==> config.mk <==
export PLATFORM = ihp-sg13g2
export DESIGN_NAME = ucode_data_reader
export DESIGN_NICKNAME = d
export VERILOG_FILES = /design/src/rtl/ucode_data_reader.sv
export SDC_FILE = /design/constraint.sdc
export NUM_CORES = 1
export LEC_CHECK = 0
export ABC_AREA = 1
export BUFFER_PORTS_ARGS = -buffer_cell sg13g2_buf_4
export CORE_MARGIN = 20
export CORE_UTILIZATION = 47
export CTS_BUF_LIST = sg13g2_buf_16
export CTS_CLUSTER_DIAMETER = 40
export DETAILED_ROUTE_END_ITERATION = 6
export GPL_ROUTABILITY_DRIVEN = 0
export GPL_TIMING_DRIVEN = 0
export PLACE_DENSITY = 0.71
export RECOVER_POWER = 50
export SLEW_MARGIN = 20
export SYNTH_ARGS = -nofsm -noshare
export SYNTH_HDL_FRONTEND = slang
export SYNTH_SLANG_ARGS = --single-unit
==> constraint.sdc <==
create_clock -name Clk -period 1.8 [get_ports Clk]
set_clock_uncertainty 0.15 [all_clocks]
set_input_delay 0.18 -clock Clk [delete_from_list [all_inputs] [get_ports Clk]]
set_output_delay 0.18 -clock Clk [all_outputs]
set_load 0.02 [all_outputs]
==> src/rtl/ucode_data_reader.sv <==
// ucode_data_reader: expands one data-read uCode word into a 1-6 beat SRAM read burst
// and realigns returned data with its beat metadata. Optional macro: UCODE_MODE_CHECK_EN.
module ucode_data_reader #(
    parameter int ADDR_W     = 14,
    parameter int DATA_W     = 8,
    parameter int RD_LATENCY = 1
) (
    input  logic              Clk,
    input  logic              Reset,
    input  logic [23:0]       Data_Read_uCode,
    output logic              uCode_Ready,
    input  logic              Stall,
    output logic              Rd_En,
    output logic [ADDR_W-1:0] Rd_Addr,
    input  logic [DATA_W-1:0] Rd_Data,
    output logic [DATA_W-1:0] Data_Out,
    output logic              Data_Out_Valid,
    output logic [2:0]        Beat_Idx,
    output logic              Last_Beat,
    output logic [8:0]        Mode_Out,
    output logic              Mode_Err
);

    typedef enum logic {IDLE, ISSUE} state_t;

    logic [8:0] width_f;
    logic [4:0] depth_f;
    logic [8:0] mode_f;
    logic       enable_f;

    assign width_f  = Data_Read_uCode[23:15];
    assign depth_f  = Data_Read_uCode[14:10];
    assign mode_f   = Data_Read_uCode[9:1];
    assign enable_f = Data_Read_uCode[0];

    // Highest set mode bit wins; unlisted modes decode to length 0 and are dropped.
    logic [8:0] sel_mode;
    logic [2:0] sel_len;

    always_comb begin
        sel_mode = '0;
        for (int i = 0; i < 9; i++) begin
            if (mode_f[i]) begin
                sel_mode    = '0;
                sel_mode[i] = 1'b1;
            end
        end
    end

    always_comb begin
        sel_len = 3'd0;
        case (sel_mode)
            9'b001000000: sel_len = 3'd6;
            9'b000100000: sel_len = 3'd2;
            9'b000010000: sel_len = 3'd4;
            9'b000001000: sel_len = 3'd4;
            9'b000000100: sel_len = 3'd1;
            9'b000000010: sel_len = 3'd5;
            9'b000000001: sel_len = 3'd5;
            default:      sel_len = 3'd0;
        endcase
    end

    logic word_ok;
`ifdef UCODE_MODE_CHECK_EN
    logic multi_hot;
    assign multi_hot = ($countones(mode_f) > 1);
    assign word_ok   = (sel_len != 3'd0) && !multi_hot;
`else
    assign word_ok   = (sel_len != 3'd0);
`endif

    state_t            state_reg;
    logic [2:0]        beat_reg;
    logic [2:0]        len_reg;
    logic [8:0]        mode_reg;
    logic [ADDR_W-1:0] addr_reg;
    logic [ADDR_W-1:0] base;
    logic              last_beat;
    logic              accept;
    logic              start;
    logic              issue;

    assign base      = ADDR_W'({depth_f, width_f});
    assign last_beat = (beat_reg == len_reg - 3'd1);

    // Ready opens on the final beat so the next burst follows without a bubble.
    assign uCode_Ready = !Reset && ((state_reg == IDLE) ||
                                    ((state_reg == ISSUE) && last_beat && !Stall));
    assign accept      = enable_f && uCode_Ready && !Stall;
    assign start       = accept && word_ok;
    assign issue       = !Reset && (state_reg == ISSUE) && !Stall;

    assign Rd_En   = issue;
    assign Rd_Addr = addr_reg;

    always_ff @(posedge Clk) begin
        if (Reset) begin
            state_reg <= IDLE;
            beat_reg  <= '0;
            len_reg   <= '0;
            mode_reg  <= '0;
            addr_reg  <= '0;
        end else begin
            case (state_reg)
                IDLE: begin
                    if (start) begin
                        state_reg <= ISSUE;
                        beat_reg  <= '0;
                        len_reg   <= sel_len;
                        mode_reg  <= sel_mode;
                        addr_reg  <= base;
                    end
                end
                ISSUE: begin
                    if (!Stall) begin
                        if (last_beat) begin
                            if (start) begin
                                beat_reg <= '0;
                                len_reg  <= sel_len;
                                mode_reg <= sel_mode;
                                addr_reg <= base;
                            end else begin
                                state_reg <= IDLE;
                            end
                        end else begin
                            beat_reg <= beat_reg + 3'd1;
                            addr_reg <= addr_reg + ADDR_W'(1);
                        end
                    end
                end
            endcase
        end
    end

    // Metadata travels alongside the SRAM access so it lines up with Rd_Data.
    logic       pipe_valid [RD_LATENCY];
    logic [2:0] pipe_beat  [RD_LATENCY];
    logic       pipe_last  [RD_LATENCY];
    logic [8:0] pipe_mode  [RD_LATENCY];

    generate
        for (genvar gi = 0; gi < RD_LATENCY; gi++) begin : g_meta
            if (gi == 0) begin : g_head
                always_ff @(posedge Clk) begin
                    if (Reset) begin
                        pipe_valid[0] <= 1'b0;
                        pipe_beat[0]  <= '0;
                        pipe_last[0]  <= 1'b0;
                        pipe_mode[0]  <= '0;
                    end else begin
                        pipe_valid[0] <= issue;
                        pipe_beat[0]  <= beat_reg;
                        pipe_last[0]  <= last_beat;
                        pipe_mode[0]  <= mode_reg;
                    end
                end
            end else begin : g_tail
                always_ff @(posedge Clk) begin
                    if (Reset) begin
                        pipe_valid[gi] <= 1'b0;
                        pipe_beat[gi]  <= '0;
                        pipe_last[gi]  <= 1'b0;
                        pipe_mode[gi]  <= '0;
                    end else begin
                        pipe_valid[gi] <= pipe_valid[gi-1];
                        pipe_beat[gi]  <= pipe_beat[gi-1];
                        pipe_last[gi]  <= pipe_last[gi-1];
                        pipe_mode[gi]  <= pipe_mode[gi-1];
                    end
                end
            end
        end
    endgenerate

    always_ff @(posedge Clk) begin
        if (Reset) begin
            Data_Out       <= '0;
            Data_Out_Valid <= 1'b0;
            Beat_Idx       <= '0;
            Last_Beat      <= 1'b0;
            Mode_Out       <= '0;
        end else begin
            Data_Out_Valid <= pipe_valid[RD_LATENCY-1];
            if (pipe_valid[RD_LATENCY-1]) begin
                Data_Out  <= Rd_Data;
                Beat_Idx  <= pipe_beat[RD_LATENCY-1];
                Last_Beat <= pipe_last[RD_LATENCY-1];
                Mode_Out  <= pipe_mode[RD_LATENCY-1];
            end
        end
    end

`ifdef UCODE_MODE_CHECK_EN
    always_ff @(posedge Clk) begin
        if (Reset) begin
            Mode_Err <= 1'b0;
        end else if (accept && multi_hot) begin
            Mode_Err <= 1'b1;
        end
    end
`else
    assign Mode_Err = 1'b0;
`endif

endmodule

After elaboration in Yosys (flattened, before gate mapping)
Memories as Yosys holds them, arrays and structs flattened. A register that Yosys moved wholly into a read port is not among the register bits.
Index checks and enable logic that the tools add are counted.

word-level totals
  bits in registers = 39
  RAM bits = 14
  input port bits = 35
  memories kept = 4

operators by class
  add/subtract/negate cells = 3
  equality and inequality tests = 10
  multiplexer cells = 41
  bitwise gates (word level) = 1
  reductions and logical operators = 19

memory list
  memory      depth  bits a word  rd ports  clocked after Yosys merged registers in  write ports  RTL line  RTL
  pipe_mode   1      9            1         1                                        1            140       logic [8:0] pipe_mode [RD_LATENCY];
  pipe_beat   1      3            1         1                                        1            138       logic [2:0] pipe_beat [RD_LATENCY];
  pipe_last   1      1            1         1                                        1            139       logic pipe_last [RD_LATENCY];
  pipe_valid  1      1            1         0                                        1            137       logic pipe_valid [RD_LATENCY];

operators by type and width
  cell                                               number
  2-to-1 mux 9 bit                                   10
  2-to-1 mux 14 bit                                  3
  case mux 14 bit (2 select lines)                   1
  2-to-1 mux 3 bit                                   8
  case mux 9 bit (2 select lines)                    1
  case mux 3 bit (5 select lines)                    1
  adder 14 x 1 -> 14 bit (second input constant)     1
  2-to-1 mux 1 bit                                   13
  case mux 3 bit (2 select lines)                    2
  == test 9 x 1 -> 1 bit (second input constant)     1
  == test 9 x 2 -> 1 bit (second input constant)     1
  == test 9 x 3 -> 1 bit (second input constant)     1
  == test 9 x 4 -> 1 bit (second input constant)     1
  == test 9 x 5 -> 1 bit (second input constant)     1
  == test 9 x 6 -> 1 bit (second input constant)     1
  == test 9 x 7 -> 1 bit (second input constant)     1
  OR reduction 9 bit                                 1
  logical AND 1 bit                                  8
  OR reduction 2 bit                                 2
  adder 3 x 1 -> 3 bit (second input constant)       1
  == test 3 bit                                      1
  nonzero test 3 bit                                 1
  OR reduction 3 bit                                 1
  subtractor 3 x 1 -> 3 bit (second input constant)  1
  9 further kinds                                    11

Depth between registers and ports, before layout
Gate-level depths: netlist of run 1.

  word-level depth = 18
  mapped depth = 13
  mapped depth without buffers = 13

Least setup slack after synthesis of run 1
OpenSTA, ideal clock, no wires.

  kind = register to register
  from = reg addr_reg[1] (netlist: Rd_Addr[1])
  to = reg addr_reg[9] (netlist: Rd_Addr[9])
  library setup time = 0.126 ns
  arrival time = 1.091 ns
  data required time = 1.524 ns
  path slack = 0.432 ns
  stages on the path, launching flop included = 11
  buffers on the path = 0
  path through = dfrbpq_1 -> nand2_1 -> nor2_1 -> nand3_1 -> nor3_1 -> nand2_1 -> nor2_1 -> nor2_1 -> nand2_1 -> nand3_1 -> a21oi_1

between the ends
  cells in the longest elaborated chain, start to end = 4

RTL lines
  item                              RTL line  RTL
  start: declaration                77        logic [ADDR_W-1:0] addr_reg;
  start signal: assignment          112       addr_reg <= base;
  start signal: assignment          122       addr_reg <= base;
  start signal: assignment          128       addr_reg <= addr_reg + ADDR_W'(1);
  adder 14 x 1 -> 14 bit            128
  2-to-1 mux 14 bit                 117       if (last_beat) begin
  2-to-1 mux 14 bit                 116       if (!Stall) begin
  case mux 14 bit (2 select lines)  105       case (state_reg)

Every way passes these cells. The select of a mux whose other input is x is not followed.
A chain may end at the register's enable or synchronous reset.

Worst setup path in the final report of run 1
  from = reg len_reg[0]
  to = out uCode_Ready

between the ends
  cells in the longest elaborated chain, start to end = 6

RTL lines
  item                             RTL line  RTL
  start: declaration               75        logic [2:0] len_reg;
  start signal: assignment         110       len_reg <= sel_len;
  start signal: assignment         120       len_reg <= sel_len;
  subtractor 3 x 1 -> 3 bit        85        assign last_beat = (beat_reg == len_reg - 3'd1);
  == test 3 bit                    85
  logical AND 1 bit (2 in series)  89        ((state_reg == ISSUE) && last_beat && !Stall));
  logical OR 1 bit                 88        assign uCode_Ready = !Reset && ((state_reg == IDLE) ||
  logical AND 1 bit                88
  end: declaration                 11        output logic uCode_Ready,

Every way passes these cells.

==> results.cfg, run 1 <==
[run_status]
status = finished with violations
violations = fanout limit

[power]
internal-power_w = 0.00352
p_clk_share_pct = 45.9
power_density_mw_per_mm2 = 499
p_sw_share_pct = 16.3
switching_power_w = 0.000687
power_leakage_nw = 293
combPwrFrac_pct = 5.3
p_seq_share_pct = 48.8
ir_drop_uv = 19400

[floorplan]
dieHeight_um = 153
dieArea_sq_mm = 0.0233
coreArea_sq_mm = 0.0123
io_pins = 74
core.rowCount = 29
die_w_um = 153
taps = 0
start_util_pct = 48.5

[logic_synthesis]
synthFlopType = dfrbpq_1
synth_cell_type_count = 26
synth_top_area_share_pct = 54.1
syn_area_sq_mm = 0.00597
yosys-top-cells-count = dfrbpq_1 (66), inv_1 (54), a21oi_1 (51)
synth_top_area_cell = dfrbpq_1
ys_seq_area_share_pct = 54.1
yosysWarnings = 1
yosys-top-cells-area = dfrbpq_1 (54%), a21oi_1 (7.7%), o21ai_1 (6.7%), nor2_1 (5.3%), nand2_1 (5.1%)
synth_seq_cells = 66
synth_cells = 391
post-synth-top-count-cell = dfrbpq_1
syn_avg_cell_area_sq_um = 15.3

[layout]
final_nets = 609
final_util_pct = 68.5
drive_above_1_share_pct = 15.7
area_growth_pct = 41.3
insertedDiodeCount = 0
largest_register_ffs = 14
fillers = 641
multiInputGateArea_sq_mm = 0.00222
seq_area_sq_mm = 0.00324

[detailed_routing]
via_per_inst = 5.16
vias = 3026
drc = 0
postRouteWirelength_um = 12500
wire_per_inst_um = 21.3
dr.pass1.iters = 4
drt_iter0_markers = 102
drt.antenna.violating_nets = 0

[global_routing]
grt_first_pass_wirelength_um = 20300
grtUsageTotal_pct = 7.69
grt_max_degree = 17
grt_overflow = 0
grt_pass1_vias = 3204
antenna_found_initial = 0

[hold_path]
hold_path_class = in2reg

[clock_tree]
numCtsBuffers = 17
root_buffer = buf_16
clock_latency_ps = 210
cts_tree = built
h-tree-depth = 4
path_clk_slew_ps = 20
cts_buffer_depth = 2
cts_sinks = 66

[sta]
max_freq_mhz = 600
worstMarginPinSlew_ps = 227
drv_fanout = 1
rsz0062_at_grt = false
setup_ws_ps = 133
slew_violations = 0
final-setup-viol-count = 0
relSlewSlack_pct = 91.0
hold_viol = 0
fin_crit_ps = 1670
timing.final.crit_share_pct = 92.6

[setup_path]
crit_type = reg2out
critPathRequiredTime_ps = 1470
arrival_ps = 1340
cp_max_fo = 8
critPathLaunchType = flip-flop
endpoint_kind = primary output

[placement]
hpwl_um = 9610
dp_slack_ps = -330
port_buffers = 71

[job]
drv_cap = 0
## what timing repair did
action,in CTS,in global routing
endpoints found under the hold margin,8,0
hold buffers,8,0
setup buffers,2,0
gates resized for setup,5,9
cloned,0,0
endpoints found under the setup margin,14,16
pin swaps,1,0
## metal layers
layer | wire (um) | up-vias | track usage, %
Metal5 | 37 | - | 0
Metal4 | 231 | 2 | 0
Metal3 | 5220 | 62 | 11.6
Metal2 | 7020 | 1334 | 20.3
Metal1 | - | 1628 | -
## path summary, 6_finish.rpt
check	slack, ps	cells after the start	endpoint	startpoint
max	130	10	uCode_Ready	len_reg[0]
min	20	3	mode_reg[5]	Data_Read_uCode[6]
max reg2reg	190	12	Rd_Addr[4]	len_reg[0]
min reg2reg	110	2	pipe_mode[0][8]	mode_reg[8]
## through the flow
stage / instance area [sq um] / setup TNS, ps / total power [W] / hold WS (ps) / std cells
floorplan: 6440 / 0 / 0.00218 / 98.8 / 456
CTS: 8610 / 0 / 0.00423 / 16.3 / 586
global placement: 7470 / 0 / 0.00227 / 108 / 527
global route: 8440 / 0 / 0.00432 / 2.58 / 586
finish: 8440 / 0 / 0.00421 / 19.8 / 586
detailed placement: 7600 / -3660 / 0.00228 / 112 / 545
## power by group through the flow
stage | combinational, W | clock [W] | sequential [W]
finish | 0.000224 | 0.00193 | 0.00205
global route | 0.000249 | 0.00202 | 0.00205
CTS | 0.000230 | 0.00195 | 0.00205
detailed placement | 0.000216 | 0 | 0.00207
global placement | 0.000207 | 0 | 0.00207
floorplan | 0.000101 | 0 | 0.00207
## worst max-delay path: stages (launching register included)
cell,delay [ps]
dfrbpq_1,220
nor2b_1,130
nand2_1,70
nand2_1,60
nand2_2,70
nand2_1,70
buf_2,100
buf_2,130
inv_2,80
nor3_2,80
buf_4,120
## layout make-up
type,instances,area share [%]
sequential,66,38.4
multi-input combinational,249,26.3
timing repair buffer,99,13.3
clock buffer,17,9.14
tie,67,5.76
inverter,55,3.64
buffer,19,2.65
clock inverter,14,0.903
## layout by cell type, fill, tap and decap left out
| cell type | netlist | final |
|---|---|---|
| inv_1 | 54 | 67 |
| tiehi | 1 | 66 |
| dfrbpq_1 | 66 | 63 |
| buf_1 | 12 | 55 |
| a21oi_1 | 51 | 50 |
| o21ai_1 | 44 | 44 |
| buf_4 | 0 | 44 |
| nor2_1 | 44 | 43 |
| nand2_1 | 42 | 41 |
| buf_16 | 0 | 17 |
| nand3_1 | 16 | 16 |
| nor2b_1 | 13 | 13 |
| dlygate4sd3_1 | 0 | 8 |
| nand2_2 | 6 | 7 |
| buf_2 | 2 | 6 |
| nand2b_1 | 5 | 5 |
| buf_8 | 5 | 5 |
| xnor2_1 | 4 | 4 |
| nor2_2 | 3 | 4 |
| nand4_1 | 4 | 4 |
| nor3_1 | 5 | 4 |
| nor3_2 | 2 | 3 |
| a22oi_1 | 3 | 3 |
| dfrbpq_2 | 0 | 3 |
| xor2_1 | 2 | 2 |
| and3_1 | 2 | 2 |
| nand3b_1 | 2 | 2 |
| inv_2 | 0 | 1 |
| a21oi_2 | 0 | 1 |
| inv_4 | 1 | 1 |
| nor4_1 | 1 | 1 |
| tielo | 1 | 1 |
## kinds of logic after synthesis
logic type	synth area share (%)
AOI/OAI and AO/OA	15.0
DFF	54.1
other	0.243
buffers and inverters	8.84
xor gates and xnor gates	1.46
and+or+nand+nor	20.3
Note: power is estimated with default switching activity, not from simulation.
==> run 2, diff against run 1 <==
BUFFER_PORTS_ARGS = default   (was -buffer_cell sg13g2_buf_4)
DONT_BUFFER_PORTS = 1   (was default)
PLACE_DENSITY = default   (was 0.71)
==> run 2 against run 1 <==
Power is 1.0% lower. Sequential cell count stayed put. Largest power group unchanged. Sequential power hardly changed. Routed wire length is 2.4% lower. Count of clock-buffer cells in the layout stayed put. Design area is 6.7% lower. The run still ends with fanout limit unresolved. Clock power hardly changed.
==> results.cfg, run 2 (synthesis gave the netlist of run 1 again) <==
[run_status]
status = finished with violations
violations = fanout limit

[global_routing]
grt_first_pass_wirelength_um = 19100
grtUsageTotal_pct = 7.42
grt_pass1_vias = 2851
grt_max_degree = 17
grt_overflow = 0
antenna_found_initial = 0

[sta]
drv_fanout = 1
slew_violations = 0
timing.final.crit_share_pct = 93.0
relSlewSlack_pct = 90.1
setup_ws_ps = 127
hold_ws_ps = 14.6
max_freq_mhz = 598
final-setup-viol-count = 0
worstMarginPinSlew_ps = 247
fin_crit_ps = 1670
hold_viol = 0
rsz0062_at_grt = false

[layout]
final_nets = 555
fillers = 623
area_growth_pct = 31.8
seq_area_sq_mm = 0.00324
largest_register_ffs = 14
insertedDiodeCount = 0
drive_above_1_share_pct = 9.02
finalInstanceArea_sq_mm = 0.00787
multiInputGateArea_sq_mm = 0.00222
most-common-layout-cells = tiehi (66), inv_1 (66), dfrbpq_1 (64)

[floorplan]
dieHeight_um = 153
coreArea_sq_mm = 0.0123
start_util_pct = 48.5
die_w_um = 153
io_pins = 74
core.rowCount = 29
dieArea_sq_mm = 0.0233
taps = 0

[clock_tree]
cts_tree = built
cts_sinks = 66
h-tree-depth = 4
cts_buffer_depth = 2
clock_latency_ps = 210
root_buffer = buf_16
path_clk_slew_ps = 20
numCtsBuffers = 17

[detailed_routing]
dr.pass1.iters = 4
drc = 0
metal2Wirelength_um = 6470
drt.antenna.violating_nets = 0
postRouteWirelength_um = 12200
drt_iter0_markers = 172
wire_per_inst_um = 22.9
via_per_inst = 5.26
vias = 2797
metal3_length_um = 5330
wl_metal4_um = 410

[setup_path]
endpoint_kind = flip-flop
reg2reg_depth = 14
cp_num_cells = 14
cp_max_fo = 8
crit_type = reg2reg
arrival_ps = 1610
cpLargestDelayFamily = simple AND/OR/NAND/NOR gates
cp_cell_sequence = inv_1 > nor2_1 > nand2_1 > nand2_1 > nand2_2 > a21oi_2 > nand2_2 > buf_4 > inv_4 > buf_8 > buf_2 > nand2b_1 > nand3_1 > a21oi_1
slowest_stage = dfrbpq_2
critPathBufInv = 5
slowest_delay_ps = 210
critPathRequiredTime_ps = 1740
critPathLaunchType = flip-flop

[hold_path]
hold_path_class = in2reg
worstHoldPathCells = 3

[power]
ir_drop_uv = 9220
power_leakage_nw = 328
power_density_mw_per_mm2 = 529

[placement]
hpwl_um = 9250
dpl_cell_area_sq_mm = 0.00657
dp_slack_ps = -385
port_buffers = 0

[job]
drv_cap = 0
run 2: metrics by stage:
step,util [%],setup TNS [ps],total power [W],cells
after floorplan,-,0,0.00218,456
after global placement,52.3,0,0.00221,456
after detailed placement,53.4,-4830,0.00222,474
after CTS,63.4,0,0.00419,528
after global routing,63.9,0,0.00428,532
final,63.9,0,0.00416,532
run 2: path summary, 6_finish.rpt:
kind / from / to / slack, ps
max: beat_reg[0] / Rd_Addr[10] / 130
min: Data_Read_uCode[5] / mode_reg[3] / 10
min reg2reg: pipe_mode[0][2] / Mode_Out[2] / 110
max reg2reg: beat_reg[0] / Rd_Addr[10] / 130
run 2: layout make-up:
cell class                      count  share of cell area, %
Tie cell                           67                   6.18
Buffer                             19                   2.81
Clock buffer                       17                   9.80
Sequential cell                    66                   41.1
Clock inverter                     14                  0.968
Timing Repair Buffer               45                   7.01
Multi-Input combinational cell    249                   28.2
Inverter                           55                   3.92
run 2: what timing repair did:
item,CTS,global route
hold buffers,21,1
hold endpoints to repair,21,1
gates resized for setup,6,8
setup endpoints to repair,17,16
pin swaps,2,3
cloned,0,0
setup buffers,2,3
run 2: where the power goes:
group	switching, W	internal (W)
clock network	0.000543	0.00138
registers	0.0000335	0.00203
logic	0.0000984	0.0000730
run 2: worst min-delay path, stage by stage:
cell     delay [ps]
inv_1            30
nand4_1          60
a21oi_1          60
run 2: metal layers:
metal	vias up	share of wire, %	GRT usage, %
Metal1	1524	-	-
Metal2	1227	53	18.7
Metal3	46	44	11.5
Metal4	0	3.4	0.333
Metal5	-	0	0
